### config.mk
export PLATFORM = ihp-sg13g2
export DESIGN_NAME = led_pattern_sequencer_flat
export DESIGN_NICKNAME = d
export VERILOG_FILES = /design/src/rtl/led_seq_pkg.sv /design/src/rtl/led_pattern_sequencer_if.sv /design/src/rtl/led_pattern_sequencer_debouncer.sv /design/src/rtl/led_pattern_sequencer.sv /design/src/flat_wrapper.sv
export SDC_FILE = /design/constraint.sdc
export NUM_CORES = 1
export LEC_CHECK = 0
export BUFFER_PORTS_ARGS = -buffer_cell sg13g2_buf_2
export CAP_MARGIN = 15
export CORE_AREA = 25 25 97 100
export CTS_BUF_LIST = sg13g2_buf_4
export DETAILED_ROUTE_END_ITERATION = 8
export DIE_AREA = 0 0 122 125
export GPL_TIMING_DRIVEN = 0
export PLACE_DENSITY = 0.77
export SLEW_MARGIN = 20
export SYNTH_ARGS = -nofsm -noshare
export SYNTH_HDL_FRONTEND = slang
export SYNTH_HIERARCHICAL = 1
export SYNTH_SLANG_ARGS = --single-unit
### constraint.sdc
create_clock -name clock -period 1.05 [get_ports clock]
set_input_delay 0.105 -clock clock [delete_from_list [all_inputs] [get_ports clock]]
set_output_delay 0.105 -clock clock [all_outputs]
set_load 0.01 [all_outputs]
### src/rtl/led_seq_pkg.sv
// Shared encodings and pattern rules for the LED pattern sequencer.
// Mode order, entry patterns and per-step pattern transforms live here.
package led_seq_pkg;

  typedef enum logic [1:0] {
    MODE_BLINK  = 2'd0,
    MODE_ROTATE = 2'd1,
    MODE_BINARY = 2'd2,
    MODE_HOLD   = 2'd3
  } mode_e;

  localparam logic [2:0] PAT_INIT_BLINK  = 3'b000;
  localparam logic [2:0] PAT_INIT_ROTATE = 3'b001;
  localparam logic [2:0] PAT_INIT_BINARY = 3'b000;

  function automatic mode_e next_mode(input mode_e cur);
    mode_e nxt;
    case (cur)
      MODE_BLINK:  nxt = MODE_ROTATE;
      MODE_ROTATE: nxt = MODE_BINARY;
      MODE_BINARY: nxt = MODE_HOLD;
      default:     nxt = MODE_BLINK;
    endcase
    return nxt;
  endfunction

  // HOLD has no entry pattern of its own: it freezes whatever was showing.
  function automatic logic [2:0] entry_pattern(input mode_e new_mode, input logic [2:0] cur_pat);
    logic [2:0] pat;
    case (new_mode)
      MODE_BLINK:  pat = PAT_INIT_BLINK;
      MODE_ROTATE: pat = PAT_INIT_ROTATE;
      MODE_BINARY: pat = PAT_INIT_BINARY;
      default:     pat = cur_pat;
    endcase
    return pat;
  endfunction

  function automatic logic [2:0] step_pattern(input mode_e cur_mode, input logic [2:0] cur_pat);
    logic [2:0] pat;
    case (cur_mode)
      MODE_BLINK:  pat = ~cur_pat;
      MODE_ROTATE: pat = {cur_pat[1:0], cur_pat[2]};
      MODE_BINARY: pat = cur_pat + 3'd1;
      default:     pat = cur_pat;
    endcase
    return pat;
  endfunction

endpackage

### src/rtl/led_pattern_sequencer_if.sv
// Board-facing signal bundle of the LED pattern sequencer.
// No backpressure anywhere: step_pulse is a one-cycle strobe that is always consumed.
interface led_pattern_sequencer_if;
  logic       step_in;
  logic       mode_n;
  logic [2:0] led_n;
  logic [1:0] mode;
  logic       step_pulse;
  logic       btn_state;

  modport master (
    output step_in,
    output mode_n,
    input  led_n,
    input  mode,
    input  step_pulse,
    input  btn_state
  );

  modport slave (
    input  step_in,
    input  mode_n,
    output led_n,
    output mode,
    output step_pulse,
    output btn_state
  );
endinterface

### src/rtl/led_pattern_sequencer_debouncer.sv
// Generic push-button debouncer: 2-flop sync, stability counter, accepted state
// and a one-cycle press strobe on each accepted 1->0 transition.
module button_debouncer #(
  parameter int unsigned DEBOUNCE_CYCLES = 240_000
) (
  input  logic clock,
  input  logic reset,
  input  logic btn_n_i,
  output logic btn_state_o,
  output logic press_o
);

  localparam int unsigned CNT_W = (DEBOUNCE_CYCLES > 1) ? $clog2(DEBOUNCE_CYCLES) : 1;
  localparam logic [CNT_W-1:0] CNT_LAST = CNT_W'(DEBOUNCE_CYCLES - 1);

  logic [1:0]       sync_q;
  logic             synced;
  logic [CNT_W-1:0] cnt_q, cnt_d;
  logic             btn_q, btn_d;
  logic             btn_prev_q;

  assign synced = sync_q[1];

  always_ff @(posedge clock or negedge reset) begin
    if (!reset) begin
      sync_q     <= 2'b11;
      cnt_q      <= '0;
      btn_q      <= 1'b1;
      btn_prev_q <= 1'b1;
    end else begin
      sync_q     <= {sync_q[0], btn_n_i};
      cnt_q      <= cnt_d;
      btn_q      <= btn_d;
      btn_prev_q <= btn_q;
    end
  end

  // Any cycle that agrees with the accepted state restarts the stability count.
  always_comb begin
    cnt_d = cnt_q;
    btn_d = btn_q;
    if (synced == btn_q) begin
      cnt_d = '0;
    end else if (cnt_q == CNT_LAST) begin
      btn_d = synced;
      cnt_d = '0;
    end else begin
      cnt_d = cnt_q + CNT_W'(1);
    end
  end

  assign btn_state_o = btn_q;
  assign press_o     = btn_prev_q & ~btn_q;

endmodule

### src/rtl/led_pattern_sequencer.sv
// Steps an RGB LED pattern on every edge of the slow divider output; a
// debounced button cycles BLINK -> ROTATE -> BINARY -> HOLD.
module led_pattern_sequencer
  import led_seq_pkg::*;
#(
  parameter int unsigned DEBOUNCE_CYCLES = 240_000,
  parameter bit          LED_ACTIVE_LOW  = 1'b1
) (
  input  logic                    clock,
  input  logic                    reset,
  led_pattern_sequencer_if.slave  bus
);

  logic [2:0] step_sync_q;
  logic       step_pulse;
  logic       press;
  logic       btn_state;
  mode_e      mode_q, mode_d;
  logic [2:0] pat_q, pat_d;

  button_debouncer #(
    .DEBOUNCE_CYCLES (DEBOUNCE_CYCLES)
  ) u_mode_btn (
    .clock       (clock),
    .reset       (reset),
    .btn_n_i     (bus.mode_n),
    .btn_state_o (btn_state),
    .press_o     (press)
  );

  // Bit 0 is the metastability catcher; edges are taken between bits 1 and 2.
  always_ff @(posedge clock or negedge reset) begin
    if (!reset) begin
      step_sync_q <= 3'b000;
    end else begin
      step_sync_q <= {step_sync_q[1:0], bus.step_in};
    end
  end

  assign step_pulse = step_sync_q[1] ^ step_sync_q[2];

  always_ff @(posedge clock or negedge reset) begin
    if (!reset) begin
      mode_q <= MODE_BLINK;
      pat_q  <= 3'b000;
    end else begin
      mode_q <= mode_d;
      pat_q  <= pat_d;
    end
  end

  // A press in the same cycle as a step wins; that step is dropped.
  always_comb begin
    mode_d = mode_q;
    pat_d  = pat_q;
    if (press) begin
      mode_d = next_mode(mode_q);
      pat_d  = entry_pattern(mode_d, pat_q);
    end else if (step_pulse) begin
      pat_d  = step_pattern(mode_q, pat_q);
    end
  end

  assign bus.led_n      = LED_ACTIVE_LOW ? ~pat_q : pat_q;
  assign bus.mode       = mode_q;
  assign bus.step_pulse = step_pulse;
  assign bus.btn_state  = btn_state;

endmodule

### src/flat_wrapper.sv
// flat-port wrapper written by rule: the top's interface ports become plain ports
module led_pattern_sequencer_flat import led_seq_pkg::*;
#(
  parameter int unsigned DEBOUNCE_CYCLES = 240_000,
  parameter bit          LED_ACTIVE_LOW  = 1'b1
)
  (clock, reset, bus_step_in, bus_mode_n, bus_led_n, bus_mode, bus_step_pulse, bus_btn_state);
  led_pattern_sequencer_if bus_i ();
  input  logic clock;
  input  logic reset;
  input wire logic [$bits(bus_i.step_in)-1:0] bus_step_in;
  input wire logic [$bits(bus_i.mode_n)-1:0] bus_mode_n;
  output wire logic [$bits(bus_i.led_n)-1:0] bus_led_n;
  output wire logic [$bits(bus_i.mode)-1:0] bus_mode;
  output wire logic [$bits(bus_i.step_pulse)-1:0] bus_step_pulse;
  output wire logic [$bits(bus_i.btn_state)-1:0] bus_btn_state;
  assign bus_i.step_in = bus_step_in;
  assign bus_i.mode_n = bus_mode_n;
  assign bus_led_n = bus_i.led_n;
  assign bus_mode = bus_i.mode;
  assign bus_step_pulse = bus_i.step_pulse;
  assign bus_btn_state = bus_i.btn_state;
  led_pattern_sequencer #(.DEBOUNCE_CYCLES(DEBOUNCE_CYCLES), .LED_ACTIVE_LOW(LED_ACTIVE_LOW)) u_core (.clock(clock), .reset(reset), .bus(bus_i));
endmodule
After elaboration in Yosys (flattened, before gate mapping)
Cells that the tools add are included.
{ "totals": {"romBits": 0, "regBits": 30, "memories": 0, "latch_bits": 0, "out_inout_bits": 7, "ramBits": 0, "input_bits": 4} }
{ "op_classes": {"bitwise_logic": 5, "order_cmp": 0, "n_div": 0, "eq_ne": 7, "n_mul": 0, "shifts": 0, "reduce_logical": 7, "mux": 8, "addsub": 2} }
{ "ops": {"columns": ["operator", "count"], "rows": [
  ["two-way mux 18 bit", 2],
  ["adder 18 x 1 -> 18 bit, second input constant", 1],
  ["equality test 18 bit, second input constant", 1],
  ["case mux 3 bit (3 select lines)", 1],
  ["two-way mux 3 bit", 2],
  ["case mux 2 bit (3 select lines)", 1],
  ["case mux 3 bit (2 select lines)", 1],
  ["equality test 2 x 1 -> 1 bit, second input constant", 2],
  ["equality test 2 bit, second input constant", 2],
  ["zero test 2 bit", 2],
  ["nonzero test 4 bit", 1],
  ["adder 3 x 1 -> 3 bit, second input constant", 1],
  ["inequality test 3 bit, second input constant", 1],
  ["NOT 3 bit", 1],
  ["AND reduction 3 bit", 1],
  ["two-way mux 2 bit", 1],
  ["NOT 1 bit", 2],
  ["AND reduction 2 bit", 1],
  ["nonzero test 2 bit", 1],
  ["OR reduction 2 bit", 1],
  ["AND 1 bit", 1],
  ["equality test 1 bit", 1],
  ["XOR 1 bit", 1]
]} }

Longest topological paths before layout
Gate-level depths: netlist of the first run.
{ "logic_depth": {"ltp_word": 7, "mapped_depth": 7, "mapped_depth_nobuf": 6} }

By module
Netlist of the first run, hierarchy kept.
{ "by_module_without_submodules": {"columns": ["module", "area_per_inst_um2", "n_inst", "cells_each"], "rows": [
  ["button_debouncer", 1954.1, 1, 106],
  ["led_pattern_sequencer", 756.5, 1, 46]
]} }

Least setup slack after synthesis of the first run
OpenSTA, ideal clock, no wires.
{ "synth_path": {"path_type": "reg2reg", "startpoint": "reg u_core.u_mode_btn.cnt_q[0]", "endpoint": "reg u_core.u_mode_btn.btn_q (netlist: u_core/u_mode_btn/btn_state_o)", "path_stages_with_launch": 6, "setup_slack_ns": -0.111, "path_buffers": 1, "required_time_ns": 0.928, "t_arrival_ns": 1.039, "setup_ns": 0.122, "cell_sequence": "dfrbpq_1 > nand4_1 > buf_4 > or2_2 > nor4_2 > mux2_1"} }
{ "synth_between": {"elab_chain_cells": 2} }
{ "synth_lines": {"columns": ["item", "line", "text"], "rows": [
  ["start: declaration", "led_pattern_sequencer_debouncer.sv:18", "logic [CNT_W-1:0] cnt_q, cnt_d;"],
  ["start signal: assignment", "led_pattern_sequencer_debouncer.sv:32", "cnt_q <= cnt_d;"],
  ["equality test 18 bit", "led_pattern_sequencer_debouncer.sv:44", "end else if (cnt_q == CNT_LAST) begin"],
  ["AND reduction 2 bit (no line)", null, null],
  ["end signal: assignment", "led_pattern_sequencer_debouncer.sv:33", "btn_q <= btn_d;"],
  ["end: declaration", "led_pattern_sequencer_debouncer.sv:19", "logic btn_q, btn_d;"]
]} }
Every way passes these cells.
A chain may end at the register's enable or synchronous reset.

Worst setup path in the final report of the first run
{ "layout_path": {"startpoint": "reg u_core.u_mode_btn.cnt_q[1]", "endpoint": "reg u_core.u_mode_btn.cnt_q[7]"} }
{ "layout_between": {"elab_chain_cells": 3, "elab_cells_between_ends": 4} }
{ "layout_lines": {"columns": ["item", "line", "text"], "rows": [
  ["adder 18 x 1 -> 18 bit or equality test 18 bit (tied branches)", "led_pattern_sequencer_debouncer.sv:48, led_pattern_sequencer_debouncer.sv:44", null],
  ["two-way mux 18 bit *", "led_pattern_sequencer_debouncer.sv:44", null],
  ["two-way mux 18 bit *", "led_pattern_sequencer_debouncer.sv:42", "if (synced == btn_q) begin"],
  ["net u_core.u_mode_btn.cnt_d[7]", "led_pattern_sequencer_debouncer.sv:18", null]
]} }
The timed path passes the listed nets; every way through them passes the cells marked *.

==> metrics.md, run 1 <==
| Metric | Value |
|---|---|
| Outcome | `complete, but fails checks` |
| Failing checks | `negative setup slack` |
| Cells after DPL | `174` |
| Final Wtd Congestion | `0.449` |
| Total GRT Usage | `0.0443` |
| Clock-pin slew on the worst setup and hold paths | `40 ps` |
| Synth cell types | `28` |
| Antenna diodes | `0` |
| Via count | `1,278` |
| Final Setup Violations | `11` |
| RSZ-0062 raised after global routing | `yes` |
| Yosys Warn Count | `5` |
| Final Total Pwr | `2.44 mW` |
| Seq cells post-synth | `30` |
| Die span in x | `122 um` |
| Routed length on Metal4 | `151 um` |
| Hold crit path type | `reg -> reg` |
| Syn Nets | `156` |
| Critical Path End | `u_core/u_mode_btn/cnt_q[7]` |
| Buffer depth of the longest clock path | `2` |
| GRT overflow | `0` |
| Vias in the first global route | `1,263` |
| Top Ports | `11` |
| # fillers | `244` |
| LEAKAGE | `130 nW` |
| Core footprint | `0.00514 mm2` |
| Setup CP Type | `reg -> reg` |
| Share of cells above drive strength 1 | `0.268` |
| H-tree depth | `3` |
| Tmin final | `1180 ps` |
| Row cnt | `19` |
| ANT nets after route | `0` |
| F_max | `0.851 GHz` |
| Die ar. | `0.0153 mm2` |
| R2r startpoint | `u_core/u_mode_btn/cnt_q[1]` |
| Metal3 wire length | `2020 um` |
| Insertion delay to the later sink of the worst-skew pair | `220 ps` |
| Worst setup EP type | `flip-flop` |
| WL final | `4810 um` |
| Post-Synthesis Cells | `152` |
| Area Overhead vs Synth | `24.1%` |
| Finished Layout Cells | `205` |
| Dpl ws | `-367 ps` |
| Seq/Total Area, Yosys | `0.542` |
| Initial core utilization | `0.528` |
| CTS root buf | `buf_4` |
| Main synth FF type | `dfrbpq_1` |
| Reg area | `0.00149 mm2` |
| Vias/cell | `6.23` |
| N_taps | `0` |
| CTS tree | `done` |
| Placed cell area | `0.00291 mm2` |
| # port buffers | `10` |
| Iter 0 DRT Violations | `87` |
| Clk sink count | `30` |
| Final hold viol count | `0` |
| Slew headroom | `0.892` |
| Drt pass-1 iters | `4` |
| Startpoint types | `flip-flop` |
| Syn Std Cell Area | `0.00271 mm2` |
| Max cap viols | `0` |
| Worst Path Arrival | `1280 ps` |
| Reg2reg path depth | `7` |
| Slew Viols, Final | `0` |
| Worst r2r dst | `u_core/u_mode_btn/cnt_q[7]` |
| Worst slew pin tran | `272 ps` |
| Area of the multi-input gates | `0.00122 mm2` |
| Fin worst setup slack | `-126 ps` |
| Detail Placement HPWL | `2990 um` |
| Critical Path RT | `1150 ps` |
| Pwr/cell area | `726 mW/mm2` |
| Post-route cell area | `0.00336 mm2` |
| Pins over their fanout limit | `0` |
| DRT Metal2 WL | `2630 um` |
| Worst reg2reg setup slack | `-130 ps` |
| First-pass GRT wire length | `7320 um` |
| Tcrit/Tclk final | `1.12` |
| Pin count of the biggest net entering global routing | `9` |
| Setup_tns | `-1170 ps` |
| Die height | `125 um` |
| Num CTS Buffers | `9` |
| Mean post-synth cell area | `17.8 um2` |
| Commonest non-fill, non-tap cell in the layout | `dfrbpq_1` |
| Nets | `206` |
| Most frequent cells in the layout | `21 x dfrbpq_1, 20 x buf_1, 18 x nor2_1, 17 x buf_2, 15 x inv_1` |
| Peak fanout along the critical path | `4` |
| Post-Route Skew | `6.27 ps` |
| Crit path launch | `u_core/u_mode_btn/cnt_q[1]` |
| Initial antenna violation count | `0` |
| Routed WL per cell | `23.4 um` |
| DRC | `0` |
| VDD IR max | `4050 uV` |
==> how the worst min path moves through the flow <==
stage / startpoint / to / slack, ps / cells after the start
floorplan: bus_step_in / u_core/step_sync_q[0] / 140 / 0
global placement: u_core/step_sync_q[0] / u_core/step_sync_q[1] / 180 / 0
detailed placement: u_core/step_sync_q[0] / u_core/step_sync_q[1] / 180 / 0
CTS: u_core/step_sync_q[0] / u_core/step_sync_q[1] / 200 / 0
global route: u_core/step_sync_q[0] / u_core/step_sync_q[1] / 200 / 0
finish: u_core/step_sync_q[0] / u_core/step_sync_q[1] / 190 / 0
==> critical path, stage by stage, from the launching register on <==
cell	delay, ps
dfrbpq_2	200
nand4_1	150
buf_4	120
buf_8	70
or2_2	140
nor4_2	170
buf_2	170
nor3_2	50
==> registers in the layout, indices dropped and copies added, names as in the netlist <==
signal / cells
u_core/step_sync_q: 3
u_core/u_mode_btn/btn_prev_q: 1
u_core/u_mode_btn/btn_state_o: 1
u_core/u_mode_btn/cnt_q: 18
u_core/u_mode_btn/sync_q: 2
u_core/bus.mode: 2
u_core/pat_q: 3
==> per-layer routing <==
layer	global-route usage	share of wire
Metal2	0.112	0.55
Metal3	0.0684	0.42
Metal5	0	0
Metal4	0.00151	0.031
==> stage by stage <==
stage | hold WS [ps] | util
after floorplan | 137 | -
after detailed placement | 184 | 0.567
final | 195 | 0.655
after CTS | 195 | 0.622
after global placement | 184 | 0.550
after global routing | 201 | 0.655
==> cells in the mapped netlist (2+ instances only) <==
library cell,n,area share
xor2_1,6,0.032
nor3_1,9,0.030
inv_1,10,0.020
a21oi_1,2,0.0067
o21ai_1,6,0.020
and2_1,3,0.010
nor4_1,8,0.032
mux2_1,3,0.020
a21o_1,2,0.0094
nand2_1,10,0.027
nand2b_1,3,0.010
nor2_1,18,0.048
nor2b_1,3,0.010
nand3_1,5,0.017
buf_2,3,0.010
dfrbpq_1,30,0.54
xnor2_1,14,0.075
nand4_1,6,0.024
a22oi_1,2,0.0080
==> layout make-up <==
class                   instances  area share
repair buffers                 40       0.118
clock buffers                   9      0.0388
multi-input cells             106       0.362
plain buffers                   5      0.0146
flip-flops and latches         30       0.442
clock inverters                 5     0.00809
inverters                      10      0.0162
==> cell families after synthesis <==
| kind of cell | after synthesis | share of synthesized area |
|---|---|---|
| AOI/OAI and AO/OA | 13 | 0.0495 |
| xor gates and xnor gates | 20 | 0.107 |
| buffers and inverters | 16 | 0.0469 |
| DFF | 30 | 0.542 |
| muxes | 3 | 0.0201 |
| and+or+nand+nor | 70 | 0.234 |
==> timing repair <==
item,in CTS,in global routing
pin swaps,4,13
resized for setup,11,17
endpoints found under the hold margin,2,0
hold buffers,2,0
setup endpoints to repair,18,20
setup buffers,11,5
==> report_power, final <==
| part | switching [mW] | internal (mW) | total, mW |
|---|---|---|---|
| Combinational | 0.103 | 0.0798 | 0.183 |
| Sequential | 0.0317 | 1.61 | 1.64 |
| Clock | 0.293 | 0.327 | 0.620 |
| Total | 0.428 | 2.01 | 2.44 |
Note: power is estimated with default switching activity, not from simulation.
==> run 2: changes to the inputs <==
Settings changed: CTS_BUF_LIST sg13g2_buf_4 to sg13g2_buf_8, PLACE_DENSITY 0.77 to 0.76, SYNTH_HIERARCHICAL 1 to default.
==> run 2 against run 1 <==
Effect of this change: the run still ends with negative setup slack unresolved; power increased by 16%; maximum frequency increased by 2.8%; area after synthesis decreased by 1.7%; critical path type unchanged; critical endpoint is now u_core.u_mode_btn.cnt_q[8]; largest cell class unchanged; largest power group unchanged.
==> metrics.md, run 2 <==
| Metric | Value |
|---|---|
| Num CTS Buffers | `9 (unchanged)` |
| H-tree depth | `3 (unchanged)` |
| CP Cell Sequence | `nand3_1 > buf_8 > buf_16 > or4_1 > o21ai_1 > buf_2 > nor2_1` |
| Total GRT Usage | `0.0450 (+0.000742)` |
| Syn Std Cell Area | `0.00267 mm2 (-1.7%)` |
| Synth cell types | `27 (-3.6%)` |
| Drt pass-1 iters | `4 (unchanged)` |
| LEAKAGE | `132 nW (+1.7%)` |
| Die ar. | `0.0153 mm2 (unchanged)` |
| Setup CP Type | `reg -> reg` |
| Mean post-synth cell area | `17.7 um2 (-1.0%)` |
| Most frequent cells in the layout | `33 x buf_1, 20 x dfrbpq_1, 17 x nor2_1, 16 x buf_2, 15 x xnor2_1` |
| Top flop regs | `u_core.u_mode_btn.cnt_q: 18 flops, u_core.pat_q: 3 flops, u_core.step_sync_q: 3 flops` |
| WL final | `5190 um (+7.9%)` |
| N_taps | `0 (unchanged)` |
| # port buffers | `10 (unchanged)` |
| Initial core utilization | `0.519 (-0.00883)` |
| Worst slew pin tran | `258 ps (-14.3 ps)` |
| DRC | `0 (unchanged)` |
| Max cap viols | `0 (unchanged)` |
| Pwr/cell area | `831 mW/mm2 (+14%)` |
| Top-count cell post-synth | `dfrbpq_1` |
| Seq/Total Area, Yosys | `0.551 (+0.00922)` |
| Routed WL per cell | `24.8 um (+5.8%)` |
| Insertion delay to the later sink of the worst-skew pair | `160 ps (-60 ps)` |
| Outcome | `complete, but fails checks` |
| Slew Viols, Final | `0 (unchanged)` |
| Iter 0 DRT Violations | `107 (+23%)` |
| Commonest non-fill, non-tap cell in the layout | `buf_1` |
| Hold crit path type | `in -> reg` |
| Slew headroom | `0.897 (+0.00569)` |
| Nets | `213 (+3.4%)` |
| Post-synth top area share | `0.551 (+0.00922)` |
| Pin count of the biggest net entering global routing | `9 (unchanged)` |
| VDD IR max | `4460 uV (+10%)` |
| Tcrit/Tclk final | `1.09 (-0.0303)` |
| Syn Nets | `155 (-0.64%)` |
| Max FFs per register | `18 (unchanged)` |
| Vias/cell | `6.29 (+0.93%)` |
| Final hold viol count | `0 (unchanged)` |
| Seq cells post-synth | `30 (unchanged)` |
| Peak fanout along the critical path | `4 (unchanged)` |
| Slowest CP cell | `or4_1` |
| Vias in the first global route | `1,177 (-6.8%)` |
| Critical Path RT | `1090 ps (-60 ps)` |
| Placed cell area | `0.00283 mm2 (-2.8%)` |
| Worst Path Arrival | `1190 ps (-90 ps)` |
| CTS root buf | `buf_8` |
| Area Overhead vs Synth | `27.7%` |
| # fillers | `232 (-4.9%)` |
| Final Setup Violations | `7 (-4)` |
| Failing checks | `negative setup slack` |
| Pins over their fanout limit | `0 (unchanged)` |
| Initial antenna violation count | `0 (unchanged)` |
| GRT overflow | `0 (unchanged)` |
| Fin worst setup slack | `-93.9 ps (+31.8 ps)` |
| Post-synth top cells | `30 x dfrbpq_1, 20 x nor2_1, 15 x xnor2_1` |
| Cells after DPL | `171 (-1.7%)` |
| Biggest register | `u_core.u_mode_btn.cnt_q` |
| Post-Synthesis Cells | `151 (-0.66%)` |
| Final Wtd Congestion | `0.458 (+1.9%)` |
| Row cnt | `19 (unchanged)` |
| Clk sink count | `30 (unchanged)` |
| Antenna diodes | `0 (unchanged)` |
| ANT nets after route | `0 (unchanged)` |
| Worst hold margin | `31.1 ps (-164 ps)` |
| Finished Layout Cells | `209 (+2.0%)` |
| First-pass GRT wire length | `7510 um (+2.6%)` |
| CTS tree | `done` |
| Via count | `1,315 (+2.9%)` |
| Die height | `125 um (unchanged)` |
| Die span in x | `122 um (unchanged)` |
| Yosys Warn Count | `1 (-4)` |
| Detail Placement HPWL | `3070 um (+2.7%)` |
| Dominant cells by area after synthesis | `dfrbpq_1 55%, xnor2_1 8.2%, nor2_1 5.4%` |
| Main synth FF type | `dfrbpq_1` |
| Startpoint types | `flip-flop` |
| Share of cells above drive strength 1 | `0.234 (-0.0338)` |
| Largest area contributor in the netlist | `dfrbpq_1` |
| Final Util | `0.663 (+0.00777)` |
| Post-route cell area | `0.00340 mm2 (+1.2%)` |
| CP max stage delay | `220 ps (+20 ps)` |
| Post-Route Skew | `3.48 ps (-2.79 ps)` |
| Worst setup EP type | `flip-flop` |
| RSZ-0062 raised after global routing | `yes` |
| Buffer depth of the longest clock path | `2 (unchanged)` |
| F_max | `0.874 GHz (+2.8%)` |
| Tmin final | `1140 ps (-31.8 ps)` |
| Top Ports | `11 (unchanged)` |
| Core footprint | `0.00514 mm2 (unchanged)` |
| Clock-pin slew on the worst setup and hold paths | `20 ps (-20 ps)` |
-- run 2: where the power goes --
| part | switching [mW] | internal (mW) |
|---|---|---|
| Sequential | 0.0432 | 1.62 |
| Clock | 0.319 | 0.632 |
| Combinational | 0.125 | 0.0916 |
-- run 2: cells by family (layout without fill, tap and decap cells) --
| kind of cell | after synthesis | count (layout) | synth area share |
|---|---|---|---|
| mux | 1 | 1 | 0.00681 |
| compound gates | 17 | 17 | 0.0619 |
| simple gates | 66 | 66 | 0.227 |
| xor+xnor | 19 | 19 | 0.103 |
| buf+inv | 18 | 76 | 0.0497 |
| flops | 30 | 30 | 0.551 |
-- run 2: through the flow --
step	TNS, ps	power [mW]	worst slack (ps)
3_5_place_dp	-2280	1.86	-290
5_1_grt	-1220	2.92	-167
2_1_floorplan	0	1.77	19.1
3_3_place_gp	-795	1.84	-117
4_1_cts	-273	2.82	-43.9
6_report	-458	2.83	-93.9
-- run 2: path summary, 6_finish.rpt --
| path | to | start | slack, ps | cells after the start |
|---|---|---|---|---|
| max in group asynchronous | u_core.u_mode_btn.cnt_q[5] | reset | 370 | 3 |
| min | u_core.step_sync_q[0] | bus_step_in | 30 | 1 |
| min reg2reg | u_core.step_sync_q[1] | u_core.step_sync_q[0] | 190 | 0 |
| min in group asynchronous | u_core.u_mode_btn.cnt_q[9] | reset | 350 | 2 |
| max | u_core.u_mode_btn.cnt_q[8] | u_core.u_mode_btn.cnt_q[4] | -90 | 7 |
| max reg2reg | u_core.u_mode_btn.cnt_q[8] | u_core.u_mode_btn.cnt_q[4] | -90 | 7 |
-- run 2: timing repair --
action / CTS / global route
resized for setup: 17 / 13
pin swaps: 13 / 6
setup buffers: 13 / 14
setup endpoints to repair: 10 / 14
hold buffers: 0 / 0
-- run 2: area by class of cell --
type | count | area [um2] | area share
inverters | 12 | 65.3 | 0.0192
repair buffers | 47 | 425 | 0.125
flip-flops and latches | 30 | 1490 | 0.437
clock buffers | 9 | 212 | 0.0624
clock inverters | 2 | 10.9 | 0.00320
multi-input cells | 103 | 1140 | 0.334
plain buffers | 6 | 67.1 | 0.0197
-- run 2: per-layer routing --
metal | vias to the layer above | wire, um | global-route usage
Metal5 | - | 0 | 0
Metal2 | 594 | 2860 | 0.123
Metal1 | 654 | - | -
Metal3 | 67 | 1950 | 0.0617
Metal4 | 0 | 382 | 0.00242
-- run 2: worst max-delay path: cells and delay by family (launching register included) --
kind                   cells  cell delay, ps
and+or+nand+nor            3             380
buffers and inverters      3             330
DFF                        1             180
AOI/OAI and AO/OA          1             130
==> run 3: changes to the inputs <==
Settings changed: PLACE_DENSITY 0.76 to 0.84.
==> run 3 against run 2 <==
Effect of this change: the run still ends with negative setup slack unresolved; via count decreased by 4.8%; count of clock-buffer cells in the layout unchanged; utilization decreased by 1.6 points; register-to-register slack improved by 30 ps; clock skew decreased by 0.68 ps; non-clock buffer count decreased by 3; cell count decreased by 1.4%; first-iteration DRC count increased by 3.7%; maximum frequency increased by 3.1%; critical path type unchanged.
==> metrics.md, run 3 (synthesized netlist as in run 2, its figures left out) <==
| Metric | Value |
|---|---|
| Outcome | `complete, but fails checks` |
| Failing checks | `negative setup slack` |
| Max cap viols | `0 (unchanged)` |
| Detail Placement HPWL | `2990 um (-2.4%)` |
| CTS root buf | `buf_8` |
| Reg2reg path depth | `7 (unchanged)` |
| Pwr/cell area | `851 mW/mm2 (+2.4%)` |
| Die height | `125 um (unchanged)` |
| Hold path cells | `1 (unchanged)` |
| CTS hold repair buffers | `0 (unchanged)` |
| WL final | `4610 um (-11%)` |
| Initial core utilization | `0.519 (unchanged)` |
| Top Metal Used | `Metal4` |
| H-tree depth | `3 (unchanged)` |
| Placed cell area | `0.00284 mm2 (+0.26%)` |
| Slew headroom | `0.893 (-0.00375)` |
| # port buffers | `10 (unchanged)` |
| Pins over their fanout limit | `0 (unchanged)` |
| Setup_tns | `-337 ps (+121 ps)` |
| Insertion delay to the later sink of the worst-skew pair | `160 ps (about the same)` |
| ANT nets after route | `0 (unchanged)` |
| Initial antenna violation count | `0 (unchanged)` |
| Startpoint types | `flip-flop` |
| CTS tree | `done` |
| Worst slew pin tran | `267 ps (+9.40 ps)` |
| HP Start | `bus_step_in` |
| Hold crit path type | `in -> reg` |
| Num CTS Buffers | `9 (unchanged)` |
| Cells after DPL | `172 (+0.58%)` |
| Tmin final | `1110 ps (-34.0 ps)` |
| Share of cells above drive strength 1 | `0.194 (-0.0403)` |
| Nets | `210 (-1.4%)` |
| Clock-pin slew on the worst setup and hold paths | `30 ps (about the same)` |
| Peak fanout along the critical path | `6 (+2)` |
| Worst r2r dst | `u_core.u_mode_btn.cnt_q[8]` |
| Die ar. | `0.0153 mm2 (unchanged)` |
| N_taps | `0 (unchanged)` |
| Top flop regs | `u_core.u_mode_btn.cnt_q: 18 flops, u_core.pat_q: 3 flops, u_core.step_sync_q: 3 flops` |
| Finished Layout Cells | `206 (-1.4%)` |
| Final hold viol count | `0 (unchanged)` |
| First-pass GRT wire length | `7170 um (-4.5%)` |
| Max FFs per register | `18 (unchanged)` |
| Buffer depth of the longest clock path | `2 (unchanged)` |
| Drt pass-1 iters | `4 (unchanged)` |
| Most frequent cells in the layout | `31 x buf_1, 23 x dfrbpq_1, 17 x nor2_1, 15 x xnor2_1, 15 x buf_2` |
| Metal3 wire length | `1710 um (-12%)` |
| Top Ports | `11 (unchanged)` |
| Commonest non-fill, non-tap cell in the layout | `buf_1` |
| DRC | `0 (unchanged)` |
| Routed length on Metal4 | `191 um (-50%)` |
| Via count | `1,252 (-4.8%)` |
| R2r startpoint | `u_core.u_mode_btn.cnt_q[5]` |
| Worst Path Arrival | `1150 ps (-40 ps)` |
| Vias/cell | `6.08 (-3.4%)` |
| Biggest register | `u_core.u_mode_btn.cnt_q` |
| Final Setup Violations | `9 (+2)` |
| Hold Path End | `u_core.step_sync_q[0]` |
| Critical Path RT | `1090 ps (about the same)` |
| Core footprint | `0.00514 mm2 (unchanged)` |
| Row cnt | `19 (unchanged)` |
| Pin count of the biggest net entering global routing | `9 (unchanged)` |
| DRT Metal2 WL | `2710 um (-5.0%)` |
| Tcrit/Tclk final | `1.06 (-0.0324)` |
| Fin worst setup slack | `-59.9 ps (+34.0 ps)` |
| Die span in x | `122 um (unchanged)` |
| LEAKAGE | `134 nW (+1.4%)` |
| F_max | `0.901 GHz (+3.1%)` |
| Dpl ws | `-269 ps (+21.0 ps)` |
| Setup CP Type | `reg -> reg` |
| RSZ-0062 raised after global routing | `yes` |
| VDD IR max | `6820 uV (+53%)` |
| Vias in the first global route | `1,214 (+3.1%)` |
| Slew Viols, Final | `0 (unchanged)` |
| GRT overflow | `0 (unchanged)` |
| Total GRT Usage | `0.0421 (-0.00297)` |
| Iter 0 DRT Violations | `111 (+3.7%)` |
| Clk sink count | `30 (unchanged)` |
| Routed WL per cell | `22.4 um (-9.8%)` |
| Post-Route Skew | `2.81 ps (-0.676 ps)` |
| Worst reg2reg setup slack | `-60 ps (+30 ps)` |
| Post-route cell area | `0.00332 mm2 (-2.3%)` |
| Worst hold margin | `30.2 ps (-0.932 ps)` |
| Antenna diodes | `0 (unchanged)` |
| Worst setup EP type | `flip-flop` |
| Area Overhead vs Synth | `24.7%` |
| Final Wtd Congestion | `0.444 (-3.1%)` |
==> run 3: power breakdown <==
part / internal, mW / switching, mW
combinational: 0.0901 / 0.122
clock: 0.633 / 0.328
sequential: 1.62 / 0.0395
==> run 3: cell type report <==
cell class	count	area (um2)
Fill cell	245	1810
Sequential cell	30	1480
Multi-Input combinational cell	103	1090
Timing Repair Buffer	44	401
Clock buffer	9	212
Buffer	6	67.1
Inverter	12	65.3
Clock inverter	2	10.9
==> run 3: what timing repair did <==
item / 4_1_cts / 5_1_grt
setup endpoints to repair: 11 / 13
gates resized for setup: 15 / 5
pin swaps: 6 / 3
setup buffers: 13 / 11
==> run 3: critical path: stages, from the launching register on <==
cell and delay, ps:
dfrbpq_2 190, nand3_1 120, buf_8 110, buf_16 70, or4_1 180, o21ai_1 110, buf_2 140, nor2_1 60
==> run 3: routing by layer <==
layer / track usage / vias up
Metal5: 0 / -
Metal4: 0 / 0
Metal3: 0.0576 / 36
Metal2: 0.117 / 570
Metal1: - / 646
==> run 3: worst max path at each step <==
stage                                          start                     endpoint  slack [ps]  cells after the start
after floorplan           u_core.u_mode_btn.cnt_q[1]  u_core.u_mode_btn.cnt_q[11]          20                      5
after global placement    u_core.u_mode_btn.cnt_q[0]  u_core.u_mode_btn.cnt_q[11]        -100                      5
after detailed placement  u_core.u_mode_btn.cnt_q[2]  u_core.u_mode_btn.cnt_q[13]        -270                      6
after CTS                 u_core.u_mode_btn.cnt_q[2]  u_core.u_mode_btn.cnt_q[13]         -50                      7
after global routing      u_core.u_mode_btn.cnt_q[5]   u_core.u_mode_btn.cnt_q[8]        -130                      7
final                     u_core.u_mode_btn.cnt_q[5]   u_core.u_mode_btn.cnt_q[8]         -60                      7
==> run 3: metrics by stage <==
step,total power [mW],utilization
global placement,1.84,0.537
detailed placement,1.86,0.552
finish,2.83,0.647
floorplan,1.77,-
CTS,2.84,0.627
global route,2.92,0.647
